===== src/rtl/spi_master_pkg.sv =====
// Shared types and constants for the single-byte SPI mode-0 master.
package spi_master_pkg;

  // Bits per transfer and the width of the falling-edge counter.
  localparam int SPI_BITS  = 8;
  localparam int BIT_CNT_W = $clog2(SPI_BITS);

  // Transfer sequencing: chip-select lead, eight SCK periods, chip-select
  // trail, then a single completion cycle.
  typedef enum logic [2:0] {
    ST_IDLE  = 3'd0,
    ST_LEAD  = 3'd1,
    ST_SHIFT = 3'd2,
    ST_TRAIL = 3'd3,
    ST_DONE  = 3'd4
  } state_e;

endpackage


===== src/rtl/spi_clk_div.sv =====
// Half-period tick generator for SCK. tick_o pulses once every CLK_DIV enabled
// cycles. restart_i reloads the counter so the very next enabled cycle ticks,
// which lets the master align the first SCK rise right after chip-select lead.
module spi_clk_div #(
  parameter int CLK_DIV = 4
) (
  input  logic clk,
  input  logic rst_n,
  input  logic en_i,
  input  logic restart_i,
  output logic tick_o
);

  localparam int CNT_W = (CLK_DIV > 1) ? $clog2(CLK_DIV) : 1;
  localparam logic [CNT_W-1:0] CNT_LAST = CNT_W'(CLK_DIV - 1);

  logic [CNT_W-1:0] cnt_q;
  logic [CNT_W-1:0] cnt_d;

  assign tick_o = en_i && (cnt_q == CNT_LAST);

  // Next count: held at zero while disabled, wraps on every tick.
  always_comb begin
    cnt_d = cnt_q;
    if (!en_i) begin
      cnt_d = '0;
    end else if (restart_i) begin
      cnt_d = CNT_LAST;
    end else if (tick_o) begin
      cnt_d = '0;
    end else begin
      cnt_d = cnt_q + 1'b1;
    end
  end

  // Counter register.
  always_ff @(posedge clk or negedge rst_n) begin
    if (!rst_n) begin
      cnt_q <= '0;
    end else begin
      cnt_q <= cnt_d;
    end
  end

endmodule


===== src/rtl/spi_master.sv =====
// Single-byte SPI master, mode 0 (CPOL=0, CPHA=0), MSB first, one chip select.
// Optional watchdog compiled in with SPI_MASTER_WATCHDOG_EN: aborts a transfer
// that stays busy for WDT_CYCLES clocks and pulses error_o instead of done_o.
//
// Controller handshake: start_i is sampled only while idle; a high sample
// latches data_i and begins a transfer. Exactly one of done_o (with data_o
// valid in the same cycle) or error_o pulses for one cycle per accepted
// transfer. start_i is ignored while busy; nothing is queued.
//
// MISO uses a late-sample scheme: samples are taken at SCK rises 2..8 and at
// the end of the trail phase, matching a slave that launches each bit on the
// preceding falling SCK edge.
module spi_master
  import spi_master_pkg::*;
#(
  parameter int CLK_DIV    = 4,
  parameter int WDT_CYCLES = 1024
) (
  input  logic       clk,
  input  logic       rst_n,
  input  logic       start_i,
  input  logic [7:0] data_i,
  output logic [7:0] data_o,
  output logic       done_o,
  output logic       error_o,
  output logic       sck_o,
  output logic       mosi_o,
  input  logic       miso_i,
  output logic       cs_n_o
);

  localparam logic [BIT_CNT_W-1:0] LAST_BIT = BIT_CNT_W'(SPI_BITS - 1);

  // Reject divider or watchdog settings that cannot produce a working bus.
  if (CLK_DIV < 1 || WDT_CYCLES < 2) begin : g_param_check
    $error("spi_master: CLK_DIV must be >= 1 and WDT_CYCLES >= 2");
  end

  state_e                state_q;
  logic                  cs_n_q;
  logic                  sck_q;
  logic                  mosi_q;
  logic                  done_q;
  logic                  error_q;
  logic [SPI_BITS-1:0]   data_q;
  logic [SPI_BITS-2:0]   tx_q;      // bits still to be launched after the MSB
  logic [SPI_BITS-2:0]   rx_q;      // first seven received bits
  logic [BIT_CNT_W-1:0]  bit_cnt_q; // falling SCK edges seen so far
  logic                  tick;
  logic                  div_en;
  logic                  div_restart;
  logic                  wdt_expire;

  // The divider runs through lead, shift and trail; it is re-primed when lead
  // ends so the first SCK rise follows one cycle later.
  assign div_en      = (state_q == ST_LEAD) || (state_q == ST_SHIFT) ||
                       (state_q == ST_TRAIL);
  assign div_restart = (state_q == ST_LEAD) && tick;

  spi_clk_div #(
    .CLK_DIV (CLK_DIV)
  ) u_clk_div (
    .clk       (clk),
    .rst_n     (rst_n),
    .en_i      (div_en),
    .restart_i (div_restart),
    .tick_o    (tick)
  );

`ifdef SPI_MASTER_WATCHDOG_EN
  localparam int WDT_W = $clog2(WDT_CYCLES + 1);
  localparam logic [WDT_W-1:0] WDT_LAST = WDT_W'(WDT_CYCLES - 1);

  logic [WDT_W-1:0] wdt_q;

  // Busy-time counter; cleared whenever the master is idle or has aborted.
  always_ff @(posedge clk or negedge rst_n) begin
    if (!rst_n) begin
      wdt_q <= '0;
    end else if (state_q == ST_IDLE || wdt_expire) begin
      wdt_q <= '0;
    end else begin
      wdt_q <= wdt_q + 1'b1;
    end
  end

  // A transfer already in its completion cycle is allowed to finish.
  assign wdt_expire = div_en && (wdt_q == WDT_LAST);
`else
  assign wdt_expire = 1'b0;
`endif

  // Transfer FSM with registered bus and handshake outputs.
  always_ff @(posedge clk or negedge rst_n) begin
    if (!rst_n) begin
      state_q   <= ST_IDLE;
      cs_n_q    <= 1'b1;
      sck_q     <= 1'b0;
      mosi_q    <= 1'b0;
      done_q    <= 1'b0;
      error_q   <= 1'b0;
      data_q    <= '0;
      tx_q      <= '0;
      rx_q      <= '0;
      bit_cnt_q <= '0;
    end else begin
      done_q  <= 1'b0;
      error_q <= 1'b0;
      if (wdt_expire) begin
        state_q <= ST_IDLE;
        cs_n_q  <= 1'b1;
        sck_q   <= 1'b0;
        mosi_q  <= 1'b0;
        error_q <= 1'b1;
      end else begin
        case (state_q)
          ST_IDLE: begin
            if (start_i) begin
              state_q   <= ST_LEAD;
              cs_n_q    <= 1'b0;
              mosi_q    <= data_i[SPI_BITS-1];
              tx_q      <= data_i[SPI_BITS-2:0];
              rx_q      <= '0;
              bit_cnt_q <= '0;
            end
          end
          ST_LEAD: begin
            if (tick) begin
              state_q <= ST_SHIFT;
            end
          end
          ST_SHIFT: begin
            if (tick) begin
              if (!sck_q) begin
                // Rising edge: the first rise carries no valid MISO bit yet.
                sck_q <= 1'b1;
                if (bit_cnt_q != '0) begin
                  rx_q <= {rx_q[SPI_BITS-3:0], miso_i};
                end
              end else begin
                // Falling edge: launch the next MOSI bit, or finish shifting.
                sck_q <= 1'b0;
                if (bit_cnt_q == LAST_BIT) begin
                  state_q <= ST_TRAIL;
                end else begin
                  bit_cnt_q <= bit_cnt_q + 1'b1;
                  mosi_q    <= tx_q[SPI_BITS-2];
                  tx_q      <= {tx_q[SPI_BITS-3:0], 1'b0};
                end
              end
            end
          end
          ST_TRAIL: begin
            if (tick) begin
              // Final late sample completes the byte.
              state_q <= ST_DONE;
              data_q  <= {rx_q, miso_i};
              done_q  <= 1'b1;
              cs_n_q  <= 1'b1;
              mosi_q  <= 1'b0;
            end
          end
          ST_DONE: begin
            state_q <= ST_IDLE;
          end
          default: begin
            state_q <= ST_IDLE;
          end
        endcase
      end
    end
  end

  assign cs_n_o  = cs_n_q;
  assign sck_o   = sck_q;
  assign mosi_o  = mosi_q;
  assign done_o  = done_q;
  assign error_o = error_q;
  assign data_o  = data_q;

endmodule


===== config.mk =====
export PLATFORM = asap7
export DESIGN_NAME = spi_master
export DESIGN_NICKNAME = d
export VERILOG_FILES = /design/src/rtl/spi_master_pkg.sv /design/src/rtl/spi_clk_div.sv /design/src/rtl/spi_master.sv
export SDC_FILE = /design/constraint.sdc
export NUM_CORES = 1
export LEC_CHECK = 0
export ABC_AREA = 1
export ABC_CLOCK_PERIOD_IN_PS = 790
export BUFFER_PORTS_ARGS = -buffer_cell BUFx2_ASAP7_75t_R
export CAP_MARGIN = 20
export CORE_ASPECT_RATIO = 0.9
export CORE_MARGIN = 1.2
export CORE_UTILIZATION = 30
export CORNER = TC
export CTS_BUF_LIST = BUFx8_ASAP7_75t_R
export DETAILED_ROUTE_END_ITERATION = 12
export SLEW_MARGIN = 20
export SYNTH_ARGS = -nofsm -noshare
export SYNTH_HDL_FRONTEND = slang
export SYNTH_HIERARCHICAL = 1
export SYNTH_MINIMUM_KEEP_SIZE = 0
export SYNTH_SLANG_ARGS = --single-unit
export TNS_END_PERCENT = 20

===== constraint.sdc =====
# times in ps, capacitances in fF
create_clock -name clk -period 790 [get_ports clk]
set_clock_uncertainty 20 [all_clocks]
set_input_delay 158 -clock clk [delete_from_list [all_inputs] [get_ports clk]]
set_output_delay 158 -clock clk [all_outputs]
set_load 0.5 [all_outputs]

==> flow_summary.toml, run 1 <==
[setup_path]
cp.buffers_inverters = 3
cpPeakStageDelay_ps = 114
path_cells = "INVx8 > OA21x2 > INVx1 > NOR3x1 > INVx1 > AO21x1 > NOR2x2 > NAND2x2 > NAND2x1 > OAI21x1"
endpoint_kind = "flop"
crit_top_cell = "INVx1"
crit_type = "flop to flop"
critPathLaunchType = "flop"
cp_top_family = "simple AND/OR/NAND/NOR gates"
crit_arrival_ps = 499
critPathRequiredTime_ps = 797
cp_slowest_cell = "DFFASRHQNx1"
cp_max_fo = 13

[cts]
clock_path_buffers = 2
htreeDepth = 2
postCtsSetupBuffers = 0
cts-root-buf = "BUFx8"
clk_pin_slew_worst_paths_ps = 15
cts_inserted_buffers = 5
cts_resized = 0
clk_latency_ps = 47
postCtsHoldBufs = 0
cts_num_sinks = 34
cts_tree = "built"

[power]
peakVddDrop_uv = 2570
leakagePower_nw = 23.0
powerDensity_nw_per_um2 = 7600

[synthesis]
yosys_warnings = 33
syn_area_um2 = 32.1
synth.avg_cell_area_um2 = 0.148
synth_most_common_cell = "INVx1"
synthTopCellsByArea = "DFFASRHQNx1 (40%), OAI21x1 (9.1%), NAND2x2 (7.7%), NAND3x1 (5.5%), INVx1 (4.9%)"
synth_seq_area_share_pct = 40.2
synth.distinct_cells = 31
synth_area_leader_cell = "DFFASRHQNx1"
yosysTopAreaCellShare_pct = 40.2
syn_inst = 217
ys.flop_type = "DFFASRHQNx1"
ys_ff_latch = 34
synth_commonest_cells = "INVx1 (36), DFFASRHQNx1 (34), OAI21x1 (25), NAND2x2 (17), NAND2x1 (16)"
synthArstFlopShare_pct = 100

[placed_design]
place_congestion = 0.531
hpwl_um = 362
io_buffers = 23

[detailed_routing]
num_vias = 1841
routed_wl_um = 484
top_layer = "M5"
drc = 0
wl_m4_um = 24
viasPerCell = 5.45
post_drt_wl_per_cell_um = 1.43
drtAntennaViolNets = 0
initialDrtViolationCount = 52
m3_length_um = 232
wl_m2_um = 208
dr.pass1.iters = 2

[worst_hold_path]
hp-class = "flop to flop"

[sta]
tightestPinTransition_ps = 155
hold_viol_final = 0
post-route-period-util_pct = 62.3
max_freq_ghz = 2.03
setup_violations = 0
finalMaxSlewViolations = 0
grt_setup_unrepaired = "no"
hold_ws_ps = 47.7
finalSetupTns_ps = 0
relSlewSlack_pct = 51.7
min_period_ps = 492

[floorplanning]
initial_core_util_pct = 31.3
io_pins = 25
row_count = 35
die_h_um = 12.2
die-area_um2 = 162
core-area_um2 = 103
die_w_um = 13.3

[finish]
multi_input_area_um2 = 15.5
area_growth_pct = 13.9
n_antenna_cell = 0
seq_area_um2 = 12.9
fin_util_pct = 35.6
drive_gt1_share_pct = 25.0
num-fill-cells = 520
nets = 280

[run_status]
status = "finished clean"

[global_route]
grt_pass1_vias = 1793
grt_usage_pct = 3.82
grt_pass1_wl_um = 820
overflow = 0
grt_max_degree = 35

[job]
cap_violations = 0
[per-layer routing]
layer  vias to the layer above  global-route usage (%)
M2                        1039                    8.84
M5                           0                    1.35
M1                         731                       -
M6                           0                       0
M3                          51                    7.34
M7                           -                       0
M4                          20                    1.14
[path summary, 6_finish.rpt]
path / from / endpoint / slack, ps / depth (start not counted)
hold reg to reg: mosi_o$_DFFE_PN0P_ / mosi_o$_DFFE_PN0P_ / 48 / 3
setup reg to reg: state_q[1]$_DFFE_PN0P_ / rx_q[1]$_DFFE_PN0P_ / 298 / 10
hold / removal: mosi_o$_DFFE_PN0P_ / mosi_o$_DFFE_PN0P_ / 48 / 3
setup / recovery: state_q[1]$_DFFE_PN0P_ / rx_q[1]$_DFFE_PN0P_ / 298 / 10
max in group asynchronous: rst_n / cs_n_o$_DFFE_PN1P_ / 567 / 1
min in group asynchronous: rst_n / tx_q[0]$_DFFE_PN0P_ / 117 / 1
[through the flow]
step,setup WS (ps),instances,power [mW],cell area [um2]
6_report,298,338,0.278,36.5
5_1_grt,281,338,0.291,36.5
2_1_floorplan,435,249,0.241,33.5
4_1_cts,300,338,0.281,36.5
3_3_place_gp,306,331,0.239,35.5
3_5_place_dp,298,331,0.240,35.5
[worst register-to-register path: cells and delay by family (launching register included)]
family / cells / stage delay (ps)
AND/OR/NAND/NOR: 4 / 137
AO/OA/AOI/OAI: 3 / 129
buffers and inverters: 3 / 72
flip-flops: 1 / 114
[state kept, by name (all words and copies together), names as in the netlist]
name and count:
sck_o 1, cs_n_o 1, rx_q 7, data_o 8, u_clk_div/cnt_q 2, done_o 1
tx_q 7, mosi_o 1, bit_cnt_q 3, state_q 3
[area by class of cell]
| type | count | share of cell area (%) |
|---|---|---|
| sequential | 34 | 35.3 |
| inverter | 40 | 5.31 |
| timing repair buffer | 23 | 4.59 |
| multi-input combinational | 129 | 42.3 |
| clock inverter | 2 | 0.319 |
| tap | 70 | 5.59 |
| clock buffer | 5 | 2.39 |
| tie | 35 | 4.19 |
[cell usage in the layout, fill, tap and decap left out, types with 2 or more instances in the layout]
cell type / n
INVx1: 36
BUFx2: 23
OAI21x1: 25
NAND3x1: 11
TIEHIx1: 34
AOI21x1: 6
NOR3x2: 3
NAND2x2: 17
OA21x2: 4
BUFx8: 5
INVx2: 4
NOR2x2: 4
OR3x1: 7
AND2x2: 3
AND3x1: 2
AO21x1: 11
DFFASRHQNx1: 34
NAND2x1: 16
NOR2x1: 14
[cells by family (layout without fill, tap and decap cells)]
family                 after synthesis  count (layout)  share of synthesized area (%)
XOR/XNOR                             2               2                           1.05
flip-flops                          34              34                           40.2
AO/OA/AOI/OAI                       48              48                           16.5
buffers and inverters               51              70                           11.2
AND/OR/NAND/NOR                     79              79                           30.6
other                                3              35                          0.409
[power by group]
group | internal (mW) | switching [mW] | leakage (nW)
registers | 0.0651 | 0.0185 | 5.30
logic | 0.0522 | 0.102 | 16.4
clock network | 0.0222 | 0.0178 | 1.30
total | 0.139 | 0.138 | 23.0
Note: power is estimated with default switching activity, not from simulation.
==> run 2: changes to the inputs <==
Settings changed: ABC_CLOCK_PERIOD_IN_PS 790 to 424.
Clock period 790 ps to 424 ps, I/O delays scaled along.
==> run 2 against run 1 <==
  * Flip-flop and latch count unchanged
  * Critical endpoint is now tx_q[4]$_DFFE_PN0P_
  * Maximum frequency increased by 27%
  * Sequential power increased by 73%
  * Critical path depth unchanged
  * Highest routed layer unchanged
  * Critical path type unchanged
  * Cell area increased by 1.6%
  * Combinational power increased by 96%
==> flow_summary.toml, run 2 (same netlist as run 1, synthesis figures left out) <==
[detailed_routing]
initialDrtViolationCount = 21
drtAntennaViolNets = 0
routed_wl_um = 483
m3_length_um = 231
dr.pass1.iters = 2
viasPerCell = 5.27
wl_m2_um = 199
drc = 0
post_drt_wl_per_cell_um = 1.41
wl_m4_um = 29
num_vias = 1807

[setup_path]
critPathRequiredTime_ps = 432
cpPeakStageDelay_ps = 82
path_depth = 10
crit_type = "flop to flop"
crit_top_cell = "INVx1"
endpoint_kind = "flop"
cp_top_family = "buffers and inverters"
cp.buffers_inverters = 5
path_cells = "INVx8 > OA21x2 > INVx1 > NOR3x1 > INVx1 > AO21x1 > BUFx3 > INVx2 > NAND3x1 > NAND2x2"
reg2reg_slack_ps = 35
cp_max_fo = 11
rr_worst_depth = 10
crit_arrival_ps = 397
cp_slowest_cell = "DFFASRHQNx1"
critPathLaunchType = "flop"

[worst_hold_path]
hp-class = "primary input to asynchronous set/reset pin"

[finish]
largest_reg_flops = 8
drive_gt1_share_pct = 26.4
final_cell_mix = "INVx1 (36), DFFASRHQNx1 (34), TIEHIx1 (34)"
layout_commonest_cell = "INVx1"
area_growth_pct = 15.7
nets = 285
n_antenna_cell = 0

[sta]
max_freq_ghz = 2.57
hold_viol_final = 0
hold_ws_ps = 20.1
setup_violations = 0
relSlewSlack_pct = 71.6
finalMaxSlewViolations = 0
grt_setup_unrepaired = "no"
min_period_ps = 389
finalSetupTns_ps = 0
post-route-period-util_pct = 91.7
tightestPinTransition_ps = 91.0
setup_slack_ps = 35.2

[power]
total_power_mw = 0.530
leakagePower_nw = 23.8
powerDensity_nw_per_um2 = 14300
peakVddDrop_uv = 3820

[run_status]
status = "finished clean"

[placed_design]
hpwl_um = 369
post-place-ws_ps = 37.2
io_buffers = 23
place_congestion = 0.518

[cts]
cts_inserted_buffers = 5
clock_path_buffers = 2
postCtsSetupBuffers = 0
clk_pin_slew_worst_paths_ps = 15
postCtsHoldBufs = 0
clk_latency_ps = 47
cts-root-buf = "BUFx8"
cts_resized = 0
cts_tree = "built"
htreeDepth = 2
cts_num_sinks = 34

[floorplanning]
initial_core_util_pct = 31.3
core-area_um2 = 103
io_pins = 25
die_h_um = 12.2
die-area_um2 = 162
die_w_um = 13.3
row_count = 35

[global_route]
overflow = 0
grt_max_degree = 23
grt_pass1_vias = 1757
grt_pass1_wl_um = 819
grt_usage_pct = 3.91

[job]
cap_violations = 0
-- run 2: path summary, 6_finish.rpt --
check / from / endpoint
min reg2reg: mosi_o$_DFFE_PN0P_ / mosi_o$_DFFE_PN0P_
min in group clk: miso_i / data_o[0]$_DFFE_PN0P_
max in group asynchronous: rst_n / rx_q[6]$_DFFE_PN0P_
min: rst_n / tx_q[1]$_DFFE_PN0P_
max: state_q[1]$_DFFE_PN0P_ / tx_q[4]$_DFFE_PN0P_
max reg2reg: state_q[1]$_DFFE_PN0P_ / tx_q[4]$_DFFE_PN0P_
-- run 2: worst register-to-register path, stage delays in order, from the launching register on --
cell and delay, ps:
DFFASRHQNx1 82, INVx8 22, OA21x2 28, INVx1 15, NOR3x1 25, INVx1 25, AO21x1 33, BUFx3 37
INVx2 45, NAND3x1 24, NAND2x2 14
-- run 2: cell type report --
type	count	area [um2]
tap	70	2.04
clock inverter	1	0.0729
multi-input combinational	129	15.5
clock buffer	6	1.05
sequential	34	12.9
inverter	40	1.94
timing repair buffer	28	2.11
tie	35	1.53
fill	513	65.5
-- run 2: per-stage QoR --
step,util (%),area (um2),instances
3_5_place_dp,35.1,36.0,336
5_1_grt,36.2,37.1,343
2_1_floorplan,-,33.5,249
6_report,36.2,37.1,343
3_3_place_gp,35.1,36.0,336
4_1_cts,36.2,37.1,343
-- run 2: where the power goes --
| part | total, mW | internal, mW | switching, mW |
|---|---|---|---|
| clock | 0.0823 | 0.0489 | 0.0334 |
| combinational | 0.302 | 0.102 | 0.200 |
| sequential | 0.145 | 0.121 | 0.0246 |
| total | 0.530 | 0.272 | 0.258 |
-- run 2: per-layer routing --
metal  part of all wire, %  vias up  GRT usage (%)
M5                     4.8        0           1.68
M1                       -      742              -
M4                     6.0       21           1.35
M2                      41      990           8.80
M3                      48       54           7.36
M7                       0        -              0
M6                       0        0              0
==> run 3: changes to the inputs <==
==> constraint.sdc (replaced) <==
# times in ps, capacitances in fF
create_clock -name clk -period 424 [get_ports clk]
set_clock_uncertainty 20 [all_clocks]
set_input_delay 21.2 -clock clk [delete_from_list [all_inputs] [get_ports clk]]
set_output_delay 21.2 -clock clk [all_outputs]
set_load 0.5 [all_outputs]
==> run 3 against run 2 <==
  * Via count increased by 4.7%
  * Critical path depth unchanged
  * Worst setup slack got worse by 4.5 ps
  * First-iteration DRC count increased to 2.8 times the previous value
  * Count of clock-buffer cells in the layout unchanged
  * Final cell count increased by 2.0%
  * Worst hold slack got worse by 19 ps
  * Flip-flop and latch count unchanged
  * Register-to-register slack got worse by 5 ps
==> flow_summary.toml, run 3 (same netlist as run 1, synthesis figures left out) <==
[global_route]
grt_usage_pct = 3.89
grt_max_degree = 19
overflow = 0
grt_pass1_vias = 1825
grt_pass1_wl_um = 831

[placed_design]
hpwl_um = 362
io_buffers = 23
post-place-ws_ps = 35.8
dp.cells = 335
place_congestion = 0.519
placed_cell_area_um2 = 35.9

[cts]
clk_pin_slew_worst_paths_ps = 15
cts_inserted_buffers = 5
clock_path_buffers = 2
postCtsSetupBuffers = 0
cts_tree = "built"
clk_latency_ps = 47
cts_num_sinks = 34
cts-root-buf = "BUFx8"
htreeDepth = 2

[power]
leakagePower_nw = 24.3
total_power_mw = 0.533
peakVddDrop_uv = 3190
powerDensity_nw_per_um2 = 14200

[finish]
fin_util_pct = 36.7
nets = 291
final_cell_mix = "INVx1 (36), DFFASRHQNx1 (34), TIEHIx1 (34)"
design_area_um2 = 37.6
largest_reg_flops = 8
n_antenna_cell = 0
drive_gt1_share_pct = 28.2
stdcell_count = 350
area_growth_pct = 17.2
layout_commonest_cell = "INVx1"

[sta]
finalMaxSlewViolations = 0
hold_viol_final = 0
post-route-period-util_pct = 92.8
min_period_ps = 393
tightestPinTransition_ps = 94.4
relSlewSlack_pct = 70.5
setup_violations = 0
grt_setup_unrepaired = "no"
hold_ws_ps = 0.928
finalSetupTns_ps = 0
setup_slack_ps = 30.6
max_freq_ghz = 2.54

[worst_hold_path]
hp-class = "primary input to flop"

[floorplanning]
core-area_um2 = 103
initial_core_util_pct = 31.3
die-area_um2 = 162
io_pins = 25
die_h_um = 12.2
row_count = 35
die_w_um = 13.3

[setup_path]
crit_arrival_ps = 402
critPathRequiredTime_ps = 433
cp_max_fo = 11
critPathLaunchType = "flop"
crit_top_cell = "INVx1"
cpPeakStageDelay_ps = 82
cp_top_family = "buffers and inverters"
cp_slowest_cell = "DFFASRHQNx1"
cp.buffers_inverters = 5
crit_type = "flop to flop"
endpoint_kind = "flop"
path_cells = "INVx8 > OA21x2 > INVx1 > NOR3x1 > INVx1 > AO21x1 > BUFx3 > INVx2 > NAND3x1 > NAND2x2"

[detailed_routing]
num_vias = 1892
post_drt_wl_per_cell_um = 1.38
drc = 0
viasPerCell = 5.41
dr.pass1.iters = 2
initialDrtViolationCount = 58
routed_wl_um = 484
drtAntennaViolNets = 0

[run_status]
status = "finished clean"

[job]
cap_violations = 0
## run 3: changes by cell type in the layout (fill, tap and decap cells not counted), sizes merged
cell  change
INV       +1
BUF       +6
## run 3: area by class of cell
type / count / area, um2
Fill cell: 498 / 65.0
Multi-Input combinational cell: 129 / 15.5
Sequential cell: 34 / 12.9
Timing Repair Buffer: 34 / 2.54
Tap cell: 70 / 2.04
Inverter: 40 / 1.94
Tie cell: 35 / 1.53
Clock buffer: 6 / 1.05
Clock inverter: 2 / 0.146
## run 3: where the power goes
part	leakage (nW)	internal (mW)	switching [mW]
clock	1.59	0.0498	0.0344
sequential	5.29	0.121	0.0247
combinational	17.4	0.103	0.201
## run 3: final timing paths
check	end	slack (ps)	from	depth (start not counted)
worst max register to register	tx_q[5]$_DFFE_PN0P_	31	state_q[1]$_DFFE_PN0P_	10
worst max-delay path	tx_q[5]$_DFFE_PN0P_	31	state_q[1]$_DFFE_PN0P_	10
worst min-delay path	cs_n_o$_DFFE_PN1P_	0.9	start_i	4
worst min register to register	mosi_o$_DFFE_PN0P_	47	mosi_o$_DFFE_PN0P_	3
max in group asynchronous	tx_q[4]$_DFFE_PN0P_	292	rst_n	5
min in group asynchronous	state_q[1]$_DFFE_PN0P_	10	rst_n	4
## run 3: repair_timing
item                                    in CTS  in global routing
hold buffers                                 7                  0
hold endpoints to repair                    36                  0
endpoints found under the setup margin       0                  0
resized for setup                            0                  0
## run 3: tightest hold or removal path, stage by stage
cell and delay (ps):
BUFx2 13, BUFx2 21, NAND2x1 10, OA21x2 16
## run 3: routing by layer
| metal | routed length (um) | vias to the layer above | track usage [%] | share of wire, % |
|---|---|---|---|---|
| M1 | - | 754 | - | - |
| M2 | 206 | 1048 | 9.20 | 43 |
| M3 | 226 | 67 | 7.02 | 47 |
| M4 | 27 | 23 | 1.11 | 5.6 |
| M5 | 24 | 0 | 1.83 | 5.0 |
| M6 | 0 | 0 | 0 | 0 |
| M7 | 0 | - | 0 | 0 |
